<file path="config.mk">
export PLATFORM = ihp-sg13g2
export DESIGN_NAME = param_mac_accumulator_flat
export DESIGN_NICKNAME = d
export VERILOG_FILES = /design/src/rtl/param_mac_accumulator_if.sv /design/src/rtl/param_mac_accumulator.sv /design/src/flat_wrapper.sv
export SDC_FILE = /design/constraint.sdc
export NUM_CORES = 1
export LEC_CHECK = 0
export BUFFER_PORTS_ARGS = -buffer_cell sg13g2_buf_2
export CORE_MARGIN = 18
export CORE_UTILIZATION = 45
export DETAILED_ROUTE_END_ITERATION = 8
export HOLD_SLACK_MARGIN = 0.15
export SETUP_SLACK_MARGIN = 0.2
export SYNTH_ARGS = -nofsm -noshare
export SYNTH_HDL_FRONTEND = slang
export SYNTH_SLANG_ARGS = --single-unit
</file>
<file path="constraint.sdc">
create_clock -name clk -period 2.7 [get_ports clk]
set_input_delay 0.54 -clock clk [delete_from_list [all_inputs] [get_ports clk]]
set_output_delay 0.54 -clock clk [all_outputs]
set_load 0.01 [all_outputs]
</file>
<file path="src/rtl/param_mac_accumulator_if.sv">
// Operand/result stream bundle for param_mac_accumulator.
// The slave modport is the accumulator's view; master is the producer/consumer side.
interface param_mac_accumulator_if #(
  parameter int WIDTH = 8,
  parameter int ACC_W = 20,
  parameter int CW    = 2
);
  logic             in_valid;
  logic             in_ready;
  logic [WIDTH-1:0] in_a;
  logic [WIDTH-1:0] in_b;
  logic             in_mode;
  logic [CW-1:0]    in_ch;
  logic             in_last;
  logic             out_valid;
  logic             out_ready;
  logic [ACC_W-1:0] out_data;
  logic [CW-1:0]    out_ch;
  logic             out_ovf;

  modport master (
    output in_valid, in_a, in_b, in_mode, in_ch, in_last, out_ready,
    input  in_ready, out_valid, out_data, out_ch, out_ovf
  );

  modport slave (
    input  in_valid, in_a, in_b, in_mode, in_ch, in_last, out_ready,
    output in_ready, out_valid, out_data, out_ch, out_ovf
  );
endinterface

</file>
<file path="src/rtl/param_mac_accumulator.sv">
// Two-stage multi-channel add/multiply accumulator with optional saturation.
// A last beat emits its channel total on a registered output and clears that channel.
module param_mac_accumulator #(
  parameter int WIDTH    = 8,
  parameter int ACC_W    = 20,
  parameter int CHANNELS = 4,
  parameter int SATURATE = 1
) (
  input  logic                   clk,
  input  logic                   rst,
  param_mac_accumulator_if.slave bus
);
  localparam int            CW     = (CHANNELS > 1) ? $clog2(CHANNELS) : 1;
  localparam logic [CW:0]   CH_LIM = (CW + 1)'(CHANNELS);

  logic                  w_stall;
  logic [WIDTH:0]        w_add;
  logic [2*WIDTH-1:0]    w_mul;
  logic [ACC_W-1:0]      w_term;
  logic                  w_ch_ok;
  logic [ACC_W-1:0]      w_acc_cur;
  logic                  w_ovf_old;
  logic [ACC_W:0]        w_sum;
  logic                  w_ovf_now;
  logic [ACC_W-1:0]      w_value;
  logic                  w_ovf_frame;

  logic                  r_s1_valid;
  logic                  r_s1_last;
  logic [ACC_W-1:0]      r_s1_term;
  logic [CW-1:0]         r_s1_ch;
  logic [ACC_W-1:0]      r_acc [CHANNELS];
  logic [CHANNELS-1:0]   r_ovf;
  logic                  r_out_valid;
  logic                  r_out_ovf;
  logic [ACC_W-1:0]      r_out_data;
  logic [CW-1:0]         r_out_ch;

  // Term formation for stage 1 and the accumulate/saturate arithmetic for stage 2.
  always_comb begin
    w_stall   = r_out_valid && !bus.out_ready;
    w_add     = {1'b0, bus.in_a} + {1'b0, bus.in_b};
    w_mul     = {{WIDTH{1'b0}}, bus.in_a} * {{WIDTH{1'b0}}, bus.in_b};
    w_term    = '0;
    if (bus.in_mode) begin
      w_term[2*WIDTH-1:0] = w_mul;
    end else begin
      w_term[WIDTH:0] = w_add;
    end
    // Out-of-range channels see a zero accumulator and are never written back.
    w_ch_ok   = ({1'b0, r_s1_ch} < CH_LIM);
    w_acc_cur = '0;
    w_ovf_old = 1'b0;
    if (w_ch_ok) begin
      w_acc_cur = r_acc[r_s1_ch];
      w_ovf_old = r_ovf[r_s1_ch];
    end else begin
      w_acc_cur = '0;
      w_ovf_old = 1'b0;
    end
    w_sum     = {1'b0, w_acc_cur} + {1'b0, r_s1_term};
    w_ovf_now = w_sum[ACC_W];
    if ((SATURATE != 0) && w_ovf_now) begin
      w_value = '1;
    end else begin
      w_value = w_sum[ACC_W-1:0];
    end
    w_ovf_frame = w_ovf_old | w_ovf_now;
  end

  // Pipeline registers, accumulators and result register; the whole pipe freezes on stall.
  always_ff @(posedge clk or posedge rst) begin
    if (rst) begin
      r_s1_valid  <= 1'b0;
      r_s1_last   <= 1'b0;
      r_s1_term   <= '0;
      r_s1_ch     <= '0;
      for (int i = 0; i < CHANNELS; i++) begin
        r_acc[i] <= '0;
      end
      r_ovf       <= '0;
      r_out_valid <= 1'b0;
      r_out_ovf   <= 1'b0;
      r_out_data  <= '0;
      r_out_ch    <= '0;
    end else if (!w_stall) begin
      r_s1_valid  <= bus.in_valid;
      r_s1_last   <= bus.in_last;
      r_s1_term   <= w_term;
      r_s1_ch     <= bus.in_ch;
      r_out_valid <= 1'b0;
      if (r_s1_valid && w_ch_ok) begin
        if (r_s1_last) begin
          r_out_valid      <= 1'b1;
          r_out_data       <= w_value;
          r_out_ovf        <= w_ovf_frame;
          r_out_ch         <= r_s1_ch;
          r_acc[r_s1_ch]   <= '0;
          r_ovf[r_s1_ch]   <= 1'b0;
        end else begin
          r_acc[r_s1_ch]   <= w_value;
          r_ovf[r_s1_ch]   <= w_ovf_frame;
        end
      end
    end
  end

  assign bus.in_ready  = !w_stall;
  assign bus.out_valid = r_out_valid;
  assign bus.out_data  = r_out_data;
  assign bus.out_ch    = r_out_ch;
  assign bus.out_ovf   = r_out_ovf;
endmodule
</file>
<file path="src/flat_wrapper.sv">
// flat-port wrapper written by rule: the top's interface ports become plain ports
module param_mac_accumulator_flat 
#(
  parameter int WIDTH    = 8,
  parameter int ACC_W    = 20,
  parameter int CHANNELS = 4,
  parameter int SATURATE = 1
)
  (clk, rst, bus_in_valid, bus_in_a, bus_in_b, bus_in_mode, bus_in_ch, bus_in_last, bus_out_ready, bus_in_ready, bus_out_valid, bus_out_data, bus_out_ch, bus_out_ovf);
  param_mac_accumulator_if #(.WIDTH(WIDTH), .ACC_W(ACC_W)) bus_i ();
  input  logic clk;
  input  logic rst;
  input wire logic [$bits(bus_i.in_valid)-1:0] bus_in_valid;
  input wire logic [$bits(bus_i.in_a)-1:0] bus_in_a;
  input wire logic [$bits(bus_i.in_b)-1:0] bus_in_b;
  input wire logic [$bits(bus_i.in_mode)-1:0] bus_in_mode;
  input wire logic [$bits(bus_i.in_ch)-1:0] bus_in_ch;
  input wire logic [$bits(bus_i.in_last)-1:0] bus_in_last;
  input wire logic [$bits(bus_i.out_ready)-1:0] bus_out_ready;
  output wire logic [$bits(bus_i.in_ready)-1:0] bus_in_ready;
  output wire logic [$bits(bus_i.out_valid)-1:0] bus_out_valid;
  output wire logic [$bits(bus_i.out_data)-1:0] bus_out_data;
  output wire logic [$bits(bus_i.out_ch)-1:0] bus_out_ch;
  output wire logic [$bits(bus_i.out_ovf)-1:0] bus_out_ovf;
  assign bus_i.in_valid = bus_in_valid;
  assign bus_i.in_a = bus_in_a;
  assign bus_i.in_b = bus_in_b;
  assign bus_i.in_mode = bus_in_mode;
  assign bus_i.in_ch = bus_in_ch;
  assign bus_i.in_last = bus_in_last;
  assign bus_i.out_ready = bus_out_ready;
  assign bus_in_ready = bus_i.in_ready;
  assign bus_out_valid = bus_i.out_valid;
  assign bus_out_data = bus_i.out_data;
  assign bus_out_ch = bus_i.out_ch;
  assign bus_out_ovf = bus_i.out_ovf;
  param_mac_accumulator #(.WIDTH(WIDTH), .ACC_W(ACC_W), .CHANNELS(CHANNELS), .SATURATE(SATURATE)) u_core (.clk(clk), .rst(rst), .bus(bus_i));
endmodule
</file>
# Word-level counts from Yosys, hierarchy flattened
# Index checks and enable logic that the tools add are counted.
# op_classes
n_bitwise	7
n_reduce_logical	7
multipliers	1
n_addsub	2
n_mux	18
n_lt_le_gt_ge	4
# ops
cell	count
$and 80x80->80	1
$bwmux 80	1
$mux 20	4
$mux 80	1
$not 80->80	1
$bmux 20 s2	1
$demux 20 s2	1
$add 20x16->21	1
$mul 8x8->16	1
$add 8x8->9	1
$mux 9	1
$mux 7	1
$and 4x4->4	1
$bwmux 4	1
$mux 1	4
$mux 4	1
$not 4->4	1
$ge 3x3->1 const B	1
$logic_and 1x1->1	3
$lt 2x3->1 const B	1
$lt 3x1->1 const B	1
$not 2->3	1
$reduce_and 3->1	1
$bmux 1 s2	1
6 further kinds	7
# word_totals
ff_bits	128
word_cells	52

# Logic depth before layout (Yosys ltp)
# Gate-level depths: netlist (run 1).
# logic_depth
ltp_word	8
depth_mapped	18

# Worst setup path after synthesis (run 1)
# Ideal clock, no wire load.
# synth_timing
path_type	input-to-reg
start	in bus_in_a[0]
end	reg u_core.r_s1_term[13]
n_path_buf	1
t_arrival_ns	2.495
slack_ns	0.076
stages	15
required_time_ns	2.571
path_cell_list	buf_2 -> nand2_1 -> xor2_1 -> xor2_1 -> xnor2_1 -> mux2_1 -> o21ai_1 -> a21oi_1 -> a21oi_1 -> o21ai_1 -> a221oi_1 -> o21ai_1 -> mux2_1 -> xnor2_1 -> o21ai_1
# synth_via
elab_chain_len	2
# synth_lines
element	line	source
start: declaration	flat_wrapper.sv:14	input wire logic [$bits(bus_i.in_a)-1:0] bus_in_a;
$mul 8x8->16	param_mac_accumulator.sv:43	w_mul = {{WIDTH{1'b0}}, bus.in_a} * {{WIDTH{1'b0}}, bus.in_b};
$mux 7	param_mac_accumulator.sv:45	if (bus.in_mode) begin
end signal: assignment	param_mac_accumulator.sv:89	r_s1_term <= w_term;
end: declaration	param_mac_accumulator.sv:30	logic [ACC_W-1:0] r_s1_term;
# No other way between the ends.
# A chain may end at the register's enable or synchronous reset.

# Worst setup path after layout (run 1)
# layout_timing
start	reg u_core.r_s1_ch[1]
end	reg u_core.r_out_data[16], in the netlist u_core.bus.out_data[16]
# layout_via
elab_chain_len	6
# layout_lines
element	line	source
start: declaration	param_mac_accumulator.sv:31	logic [CW-1:0] r_s1_ch;
start signal: assignment	param_mac_accumulator.sv:90	r_s1_ch <= bus.in_ch;
$not 2->3 (implied by the code)	param_mac_accumulator.sv:55	w_acc_cur = r_acc[r_s1_ch];
$bmux 20 s2	param_mac_accumulator.sv:55	
$mux 20 (implied by the code) (2 in series)	param_mac_accumulator.sv:55	
$add 20x16->21	param_mac_accumulator.sv:61	w_sum = {1'b0, w_acc_cur} + {1'b0, r_s1_term};
$mux 20	param_mac_accumulator.sv:63	if ((SATURATE != 0) && w_ovf_now) begin
end signal: assignment	param_mac_accumulator.sv:95	r_out_data <= w_value;
end: declaration	param_mac_accumulator.sv:36	logic [ACC_W-1:0] r_out_data;
# No other way between the ends. The select of a mux whose other input is x is not followed.

==> impl_metrics.csv, run 1 <==
group,metric,value,unit
outcome,run_status,"complete, but fails checks",
outcome,violations,"fanout limit",
finish,fin_nets,1415,
power,overall_power,8820,uW
synthesis,count_of_different_cell_masters_after_synthesis,32,
global_routing,grtUsageTotal,8.27,%
clock_network,cts_htree_levels,5,
global_routing,grt_pass1_wl,52.1,mm
routing,drtIter0Drc,356,
worst_setup_path,timing.setup.critical_path_class,"flip-flop to flip-flop",
global_routing,antenna_found_initial,0,
synthesis,synth.top_cells.by_area,"dfrbpq_1, o21ai_1, nand2_1, xnor2_1, mux4_1",
routing,routed-wl-metal4,605,um
clock_network,tritoncts,"done",
synthesis,post_synth_instance_area,16600,sq um
routing,metal2_length,17.5,mm
finish,layout_cell_share_with_drive_strength_beyond_1,13.6,%
routing,avgRoutedWirePerCell,23.4,um
synthesis,synth_top_area_share,37.9,%
timing,max_clock_freq,405,MHz
timing,worstMarginPinSlew,0.392,ns
power,pwr_density_cell,444,nW/um^2
routing,wl,32.4,mm
clock_network,holdBufCountCts,0,
power,peakVddDrop,0.00535,V
timing,post-route-period-util,91.5,%
timing,finalClockSkew,0.0120,ns
floorplan,floorplan.die.height,228,um
synthesis,ys_seq_area_share,37.9,%
timing,fin_setup_tns,0,ns
routing,vias_per_cell,6.09,
timing,final_worst_setup_slack,0.229,ns
global_routing,grt.metal2_usage,20.4,%
floorplan,n_tap_cell,0,
timing,rsz0062_at_grt,"yes",
timing,drv_fanout,1,
synthesis,synth_common_cells,"nand2_1, o21ai_1, dfrbpq_1",
routing,firstDrtPassIters,4,
clock_network,tritoncts_num_sinks,128,
placement,placement.setup.worst_slack,-0.0349,ns
routing,detailroute.via_count,8454,
placement,gp_congestion,0.488,
worst_setup_path,critical_path_arrival,2.72,ns
synthesis,synth_area_per_cell,14.5,sq um
timing,worst_relative_slew_slack,84.4,%
global_routing,first_global_vias,8432,
floorplan,floorplan.die_area,51900,sq um
timing,final-max-slew-violation-count,0,
global_routing,pin_count_of_the_biggest_net_entering_global_routing,17,
synthesis,post_synth_inst_count,1139,
routing,detailroute.wirelength.metal3,14.3,mm
finish,area.growth.synth_to_final,19.9,%
floorplan,core-area,36200,sq um
floorplan,floorplan.io_pins,49,
synthesis,synth_warnings,1,
floorplan,dieWidth,228,um
timing,period_minus_slack,2.47,ns
power,power.leakage,1.15,uW
floorplan,initial_core_util,45.7,%
worst_setup_path,required_worst_endpoint,2.94,ns
worst_setup_path,endpoint_kind,"flip-flop",
clock_network,clkLatencyLatePin,0.37,ns
placement,place_hpwl,24.8,mm
clock_network,cts_max_path_buffers,3,
run,timing.max_cap.violations,0,
finish,antenna_cells,0,
timing,hold_viol,0,
clock_network,path_clk_slew,0.02,ns
placement,number_of_port_buffers,48,
floorplan,floorplan.rows,50,
timing,timing.final.setup_violations,0,
synthesis,synth_largest_area_cell,"dfrbpq_1",
clock_network,clock_tree.root_cell,"buf_8",
synthesis,postSynthRegisterBits,128,
global_routing,gr-total-overflow,0,
synthesis,synth.most_common_cell,"nand2_1",
worst_setup_path,crit_path_max_fanout,8,
placement,placed_standard_cell_area,17800,sq um
global_routing,global_route.usage.metal3,13.4,%
worst_setup_path,startpoint_type,"flip-flop",
synthesis,ys.flop_type,"dfrbpq_1",
finish,finalInstanceArea,19800,sq um
synthesis,syn_nets,1163,
clock_network,cts_buffers,49,
global_routing,metal4_usage,0.00844,%
min_path,worst_min_delay_path_class,"flip-flop to flip-flop",
global_routing,busiest_layer,"Metal2",
routing,antenna_left,0,
routing,drc_errors,0,
## cells in the final DEF (no fill, tap or decap), types with 2 or more instances in the layout
| cell type | n |
|---|---|
| nor4_1 | 5 |
| and2_1 | 13 |
| buf_4 | 6 |
| nor3_2 | 5 |
| and4_1 | 2 |
| nor2b_1 | 11 |
| xnor2_1 | 91 |
| nand3b_1 | 3 |
| a21oi_2 | 7 |
| dfrbpq_1 | 127 |
| a21o_1 | 14 |
| buf_16 | 16 |
| and3_1 | 6 |
| buf_8 | 47 |
| buf_1 | 192 |
| nor3_1 | 15 |
| buf_2 | 73 |
| or2_1 | 24 |
| a21oi_1 | 52 |
| mux2_1 | 11 |
| nor2_2 | 19 |
| nand3_1 | 15 |
| a221oi_1 | 15 |
| nand2b_1 | 17 |
| nor2_1 | 80 |
| xor2_1 | 40 |
| a22oi_1 | 18 |
| o21ai_1 | 179 |
| nand2_1 | 213 |
| nand4_1 | 10 |
| inv_1 | 26 |
| nand2_2 | 9 |
| mux4_1 | 21 |
## report_power, final
part	internal (uW)	switching [uW]
Clock	1750	680
Combinational	1200	1560
Sequential	3410	220
Total	6360	2460
## layer usage
| layer | vias up | share of wire [%] |
|---|---|---|
| Metal1 | 4482 | - |
| Metal2 | 3833 | 54 |
| Metal3 | 139 | 44 |
| Metal4 | 0 | 1.9 |
| Metal5 | - | 0 |
## worst max-delay path: stages (launching register included)
cell,delay [ns]
dfrbpq_1,0.27
buf_1,0.19
buf_2,0.19
buf_4,0.16
mux4_1,0.15
nand2_1,0.09
o21ai_1,0.19
or2_1,0.14
a21oi_1,0.07
o21ai_1,0.13
a22oi_1,0.13
buf_2,0.13
buf_1,0.08
o21ai_1,0.21
buf_4,0.17
o21ai_1,0.05
## state kept, by name, summed over array words and instances, names as in the netlist
register and count:
u_core.r_s1_valid 1, u_core.bus.out_ch 2, u_core.r_s1_last 1, u_core.r_acc 80, u_core.bus.out_ovf 1, u_core.bus.out_data 20
u_core.r_ovf 4, u_core.bus.out_valid 1, u_core.r_s1_ch 2, u_core.r_s1_term 16
## final timing paths
check,depth (start not counted),slack [ns],endpoint,start
worst max-delay path,15,0.23,u_core.bus.out_data[16]$_DFFE_PP0P_,u_core.r_s1_ch[1]$_DFFE_PP0N_
worst min-delay path,2,0.28,u_core.bus.out_data[19]$_DFFE_PP0P_,u_core.bus.out_data[19]$_DFFE_PP0P_
worst max register to register,15,0.23,u_core.bus.out_data[16]$_DFFE_PP0P_,u_core.r_s1_ch[1]$_DFFE_PP0N_
worst min register to register,2,0.28,u_core.bus.out_data[19]$_DFFE_PP0P_,u_core.bus.out_data[19]$_DFFE_PP0P_
max in group asynchronous,5,1.51,u_core.r_acc[61]$_DFFE_PP0P_,rst
min in group asynchronous,2,0.44,u_core.r_acc[74]$_DFFE_PP0P_,rst
## cell type report
class                           count  area, sq um
Sequential cell                   128         6270
Timing Repair Buffer              285         2470
Clock buffer                       49         1500
Multi-Input combinational cell    900         9450
Inverter                           27          149
Fill cell                        2029        16300
## kinds of logic after synthesis
kind of cell / share of synthesized area [%]
AND/OR/NAND/NOR: 22.2
flip-flops: 37.9
XOR/XNOR: 11.5
multiplexers: 6.15
AO/OA/AOI/OAI: 16.7
buffers and inverters: 5.60
## per-stage QoR
| stage | utilization (%) | instances | hold WS, ns |
|---|---|---|---|
| after floorplan | - | 1139 | 0.262 |
| after CTS | 53.6 | 1352 | 0.283 |
| final | 54.8 | 1389 | 0.276 |
| after detailed placement | 49.3 | 1300 | 0.276 |
| after global placement | 49.3 | 1300 | 0.270 |
| after global routing | 54.8 | 1389 | 0.289 |
## timing repair
action                     4_1_cts  5_1_grt
pin swaps                        2      102
gates cloned                     0        0
resized for setup                4       34
setup endpoints to repair       88      102
setup buffers                    3       37
Power figures use the tool's default switching activity.
==> run 2, diff against run 1 <==
==> constraint.sdc (replaced) <==
create_clock -name clk -period 2.6 [get_ports clk]
set_input_delay 0.52 -clock clk [delete_from_list [all_inputs] [get_ports clk]]
set_output_delay 0.52 -clock clk [all_outputs]
set_load 0.01 [all_outputs]
==> impl_metrics.csv, run 2 (synthesized netlist as in run 1, its figures left out) <==
group,metric,value,unit
placement,gp_congestion,0.475,
floorplan,core-area,36200,sq um
clock_network,cts_htree_levels,5,
placement,placed_standard_cell_area,18400,sq um
routing,drc_errors,0,
floorplan,dieWidth,228,um
finish,fillers,2025,
timing,drv_fanout,1,
worst_setup_path,endpoint_kind,"flip-flop",
worst_setup_path,critical_path.reg2reg.startpoint,"u_core.r_s1_ch[0]$_DFFE_PP0N_",
min_path,worstHoldEndpoint,"u_core.bus.out_data[10]$_DFFE_PP0P_",
finish,layout_cell_share_with_drive_strength_beyond_1,14.6,%
worst_setup_path,critical_path_arrival,2.68,ns
finish,area.growth.synth_to_final,25.1,%
global_routing,grt_pass1_wl,53.4,mm
timing,rsz0062_at_grt,"yes",
timing,post-route-period-util,93.8,%
timing,period_minus_slack,2.44,ns
routing,avgRoutedWirePerCell,22.9,um
outcome,run_status,"complete, but fails checks",
clock_network,path_clk_slew,0.02,ns
worst_setup_path,crit_path_max_fanout,5,
outcome,violations,"fanout limit",
finish,layout.cells.most_common_list,"buf_1, nand2_1, o21ai_1, dfrbpq_1, xnor2_1",
power,overall_power,9320,uW
worst_setup_path,required_worst_endpoint,2.84,ns
finish,final_core_utilization,57.2,%
global_routing,grt.metal2_usage,21.7,%
routing,vias_per_cell,6.02,
clock_network,tritoncts,"done",
floorplan,floorplan.die_area,51900,sq um
run,timing.max_cap.violations,0,
min_path,worst_min_delay_path_class,"flip-flop to flip-flop",
timing,timing.final.setup_violations,0,
floorplan,floorplan.die.height,228,um
power,switching_share,28.2,%
finish,antenna_cells,0,
worst_setup_path,crit_path_cell_trace,"mux4_1 > a22oi_1 > nor3_2 > o21ai_1 > a221oi_1 > o21ai_1 > o21ai_1 > a221oi_1 > buf_2 > nand2_2 > a22oi_1 > buf_2 > buf_2 > a21oi_2 > buf_1 > buf_1 > mux2_1",
power,pwr-share-clk,27.2,%
finish,fin_nets,1504,
clock_network,cts_max_path_buffers,3,
placement,place_hpwl,25.6,mm
timing,max_clock_freq,410,MHz
power,power.leakage,1.10,uW
finish,largest_register,"u_core.r_acc",
timing,worst_relative_slew_slack,86.7,%
worst_setup_path,timing.critical_path.slowest_stage_cell,"mux4_1",
global_routing,antenna_found_initial,0,
clock_network,tritoncts_num_sinks,128,
timing,hold_viol,0,
clock_network,clkLatencyLatePin,0.37,ns
global_routing,grtUsageTotal,8.46,%
global_routing,global_route.usage.metal3,13.0,%
finish,layoutNonFillerInstCount,1478,
floorplan,floorplan.io_pins,49,
routing,firstDrtPassIters,4,
floorplan,n_tap_cell,0,
power,comb_power_share,32.3,%
global_routing,gr-total-overflow,0,
timing,worstMarginPinSlew,0.333,ns
power,power_report.internal_total,6690,uW
finish,largest_register_ffs,80,
timing,final-max-slew-violation-count,0,
routing,antenna_left,0,
worst_setup_path,r2r_end,"u_core.bus.out_data[17]$_DFFE_PP0P_",
timing,finalClockSkew,0.00536,ns
min_path,hold_path_depth,2,
placement,number_of_port_buffers,48,
worst_setup_path,setup_slack_on_the_worst_flop_to_flop_path,0.16,ns
power,pwr_density_cell,450,nW/um^2
global_routing,first_global_vias,8668,
routing,detailroute.via_count,8892,
worst_setup_path,timing.critical_path.slowest_cell_delay,0.31,ns
worst_setup_path,startpoint_type,"flip-flop",
power,p_seq_share,40.5,%
worst_setup_path,r2r.worst_path.cells,17,
finish,mostFrequentLayoutCell,"buf_1",
routing,drtIter0Drc,447,
routing,wl,33.8,mm
min_path,hold_path_startpoint,"u_core.bus.out_data[10]$_DFFE_PP0P_",
floorplan,floorplan.rows,50,
finish,finalInstanceArea,20700,sq um
power,peakVddDrop,0.0126,V
global_routing,metal4_usage,0.0337,%
worst_setup_path,timing.setup.critical_path_class,"flip-flop to flip-flop",
clock_network,cts_buffers,49,
global_routing,busiest_layer,"Metal2",
clock_network,holdBufCountCts,0,
clock_network,clock_tree.root_cell,"buf_8",
global_routing,pin_count_of_the_biggest_net_entering_global_routing,17,
power,power.switching,2630,uW
floorplan,initial_core_util,45.7,%
placement,post-place-cells,1384,
==> run 2: cell count changes in the layout (fill, tap and decap cells not counted), sizes merged <==
cell and change:
buf +89
==> run 2: worst max path at each step <==
stage	from	end	slack [ns]	depth (start not counted)
floorplan	bus_in_b[2]	u_core.r_s1_term[13]$_DFFE_PP0N_	0.06	15
global placement	bus_in_a[5]	u_core.r_s1_term[13]$_DFFE_PP0N_	-0.07	16
detailed placement	u_core.r_s1_ch[0]$_DFFE_PP0N_	u_core.r_acc[77]$_DFFE_PP0P_	-0.12	17
CTS	u_core.r_s1_ch[0]$_DFFE_PP0N_	u_core.r_acc[78]$_DFFE_PP0P_	0.21	16
global route	u_core.r_s1_ch[0]$_DFFE_PP0N_	u_core.r_acc[30]$_DFFE_PP0P_	0.05	17
finish	u_core.r_s1_ch[0]$_DFFE_PP0N_	u_core.bus.out_data[17]$_DFFE_PP0P_	0.16	17
==> run 2: worst max-delay path: cells and delay by family (launching register included) <==
| kind | cells | cell delay (ns) |
|---|---|---|
| buffers and inverters | 5 | 0.52 |
| muxes | 2 | 0.42 |
| and+or+nand+nor | 2 | 0.13 |
| AOI/OAI and AO/OA | 8 | 1.01 |
| DFF | 1 | 0.24 |
==> run 2: repair_timing <==
action	CTS	global route
pin swaps	9	121
endpoints found under the setup margin	105	112
cloned	0	0
setup buffers	14	31
gates resized for setup	12	77
==> run 2: power by group through the flow <==
stage / Sequential [uW] / Combinational (uW) / Clock (uW)
floorplan: 3740 / 2000 / 0
global placement: 3770 / 2740 / 0
detailed placement: 3790 / 2790 / 0
CTS: 3770 / 2840 / 2540
global route: 3820 / 3360 / 2640
finish: 3770 / 3010 / 2540
==> run 2: final cells by class <==
type                    count  area [sq um]  area share, %
repair buffers            374          3230           15.6
clock buffers              49          1500           7.26
multi-input cells         900          9550           46.1
flip-flops and latches    128          6270           30.3
inverters                  27           151          0.727
==> run 2: layer usage <==
metal | share of wire [%] | vias to the layer above | routed length (um)
Metal5 | 0 | - | 0
Metal4 | 3.6 | 0 | 1220
Metal3 | 42 | 207 | 14200
Metal2 | 54 | 4015 | 18300
Metal1 | - | 4670 | -
==> run 2: per-stage QoR <==
step                      setup WS, ns  hold slack, ns  TNS (ns)
after global placement         -0.0671           0.271    -0.395
after detailed placement        -0.125           0.275     -5.72
after global routing            0.0516           0.295         0
final                            0.162           0.281         0
after floorplan                 0.0624           0.262         0
after CTS                        0.206           0.282         0
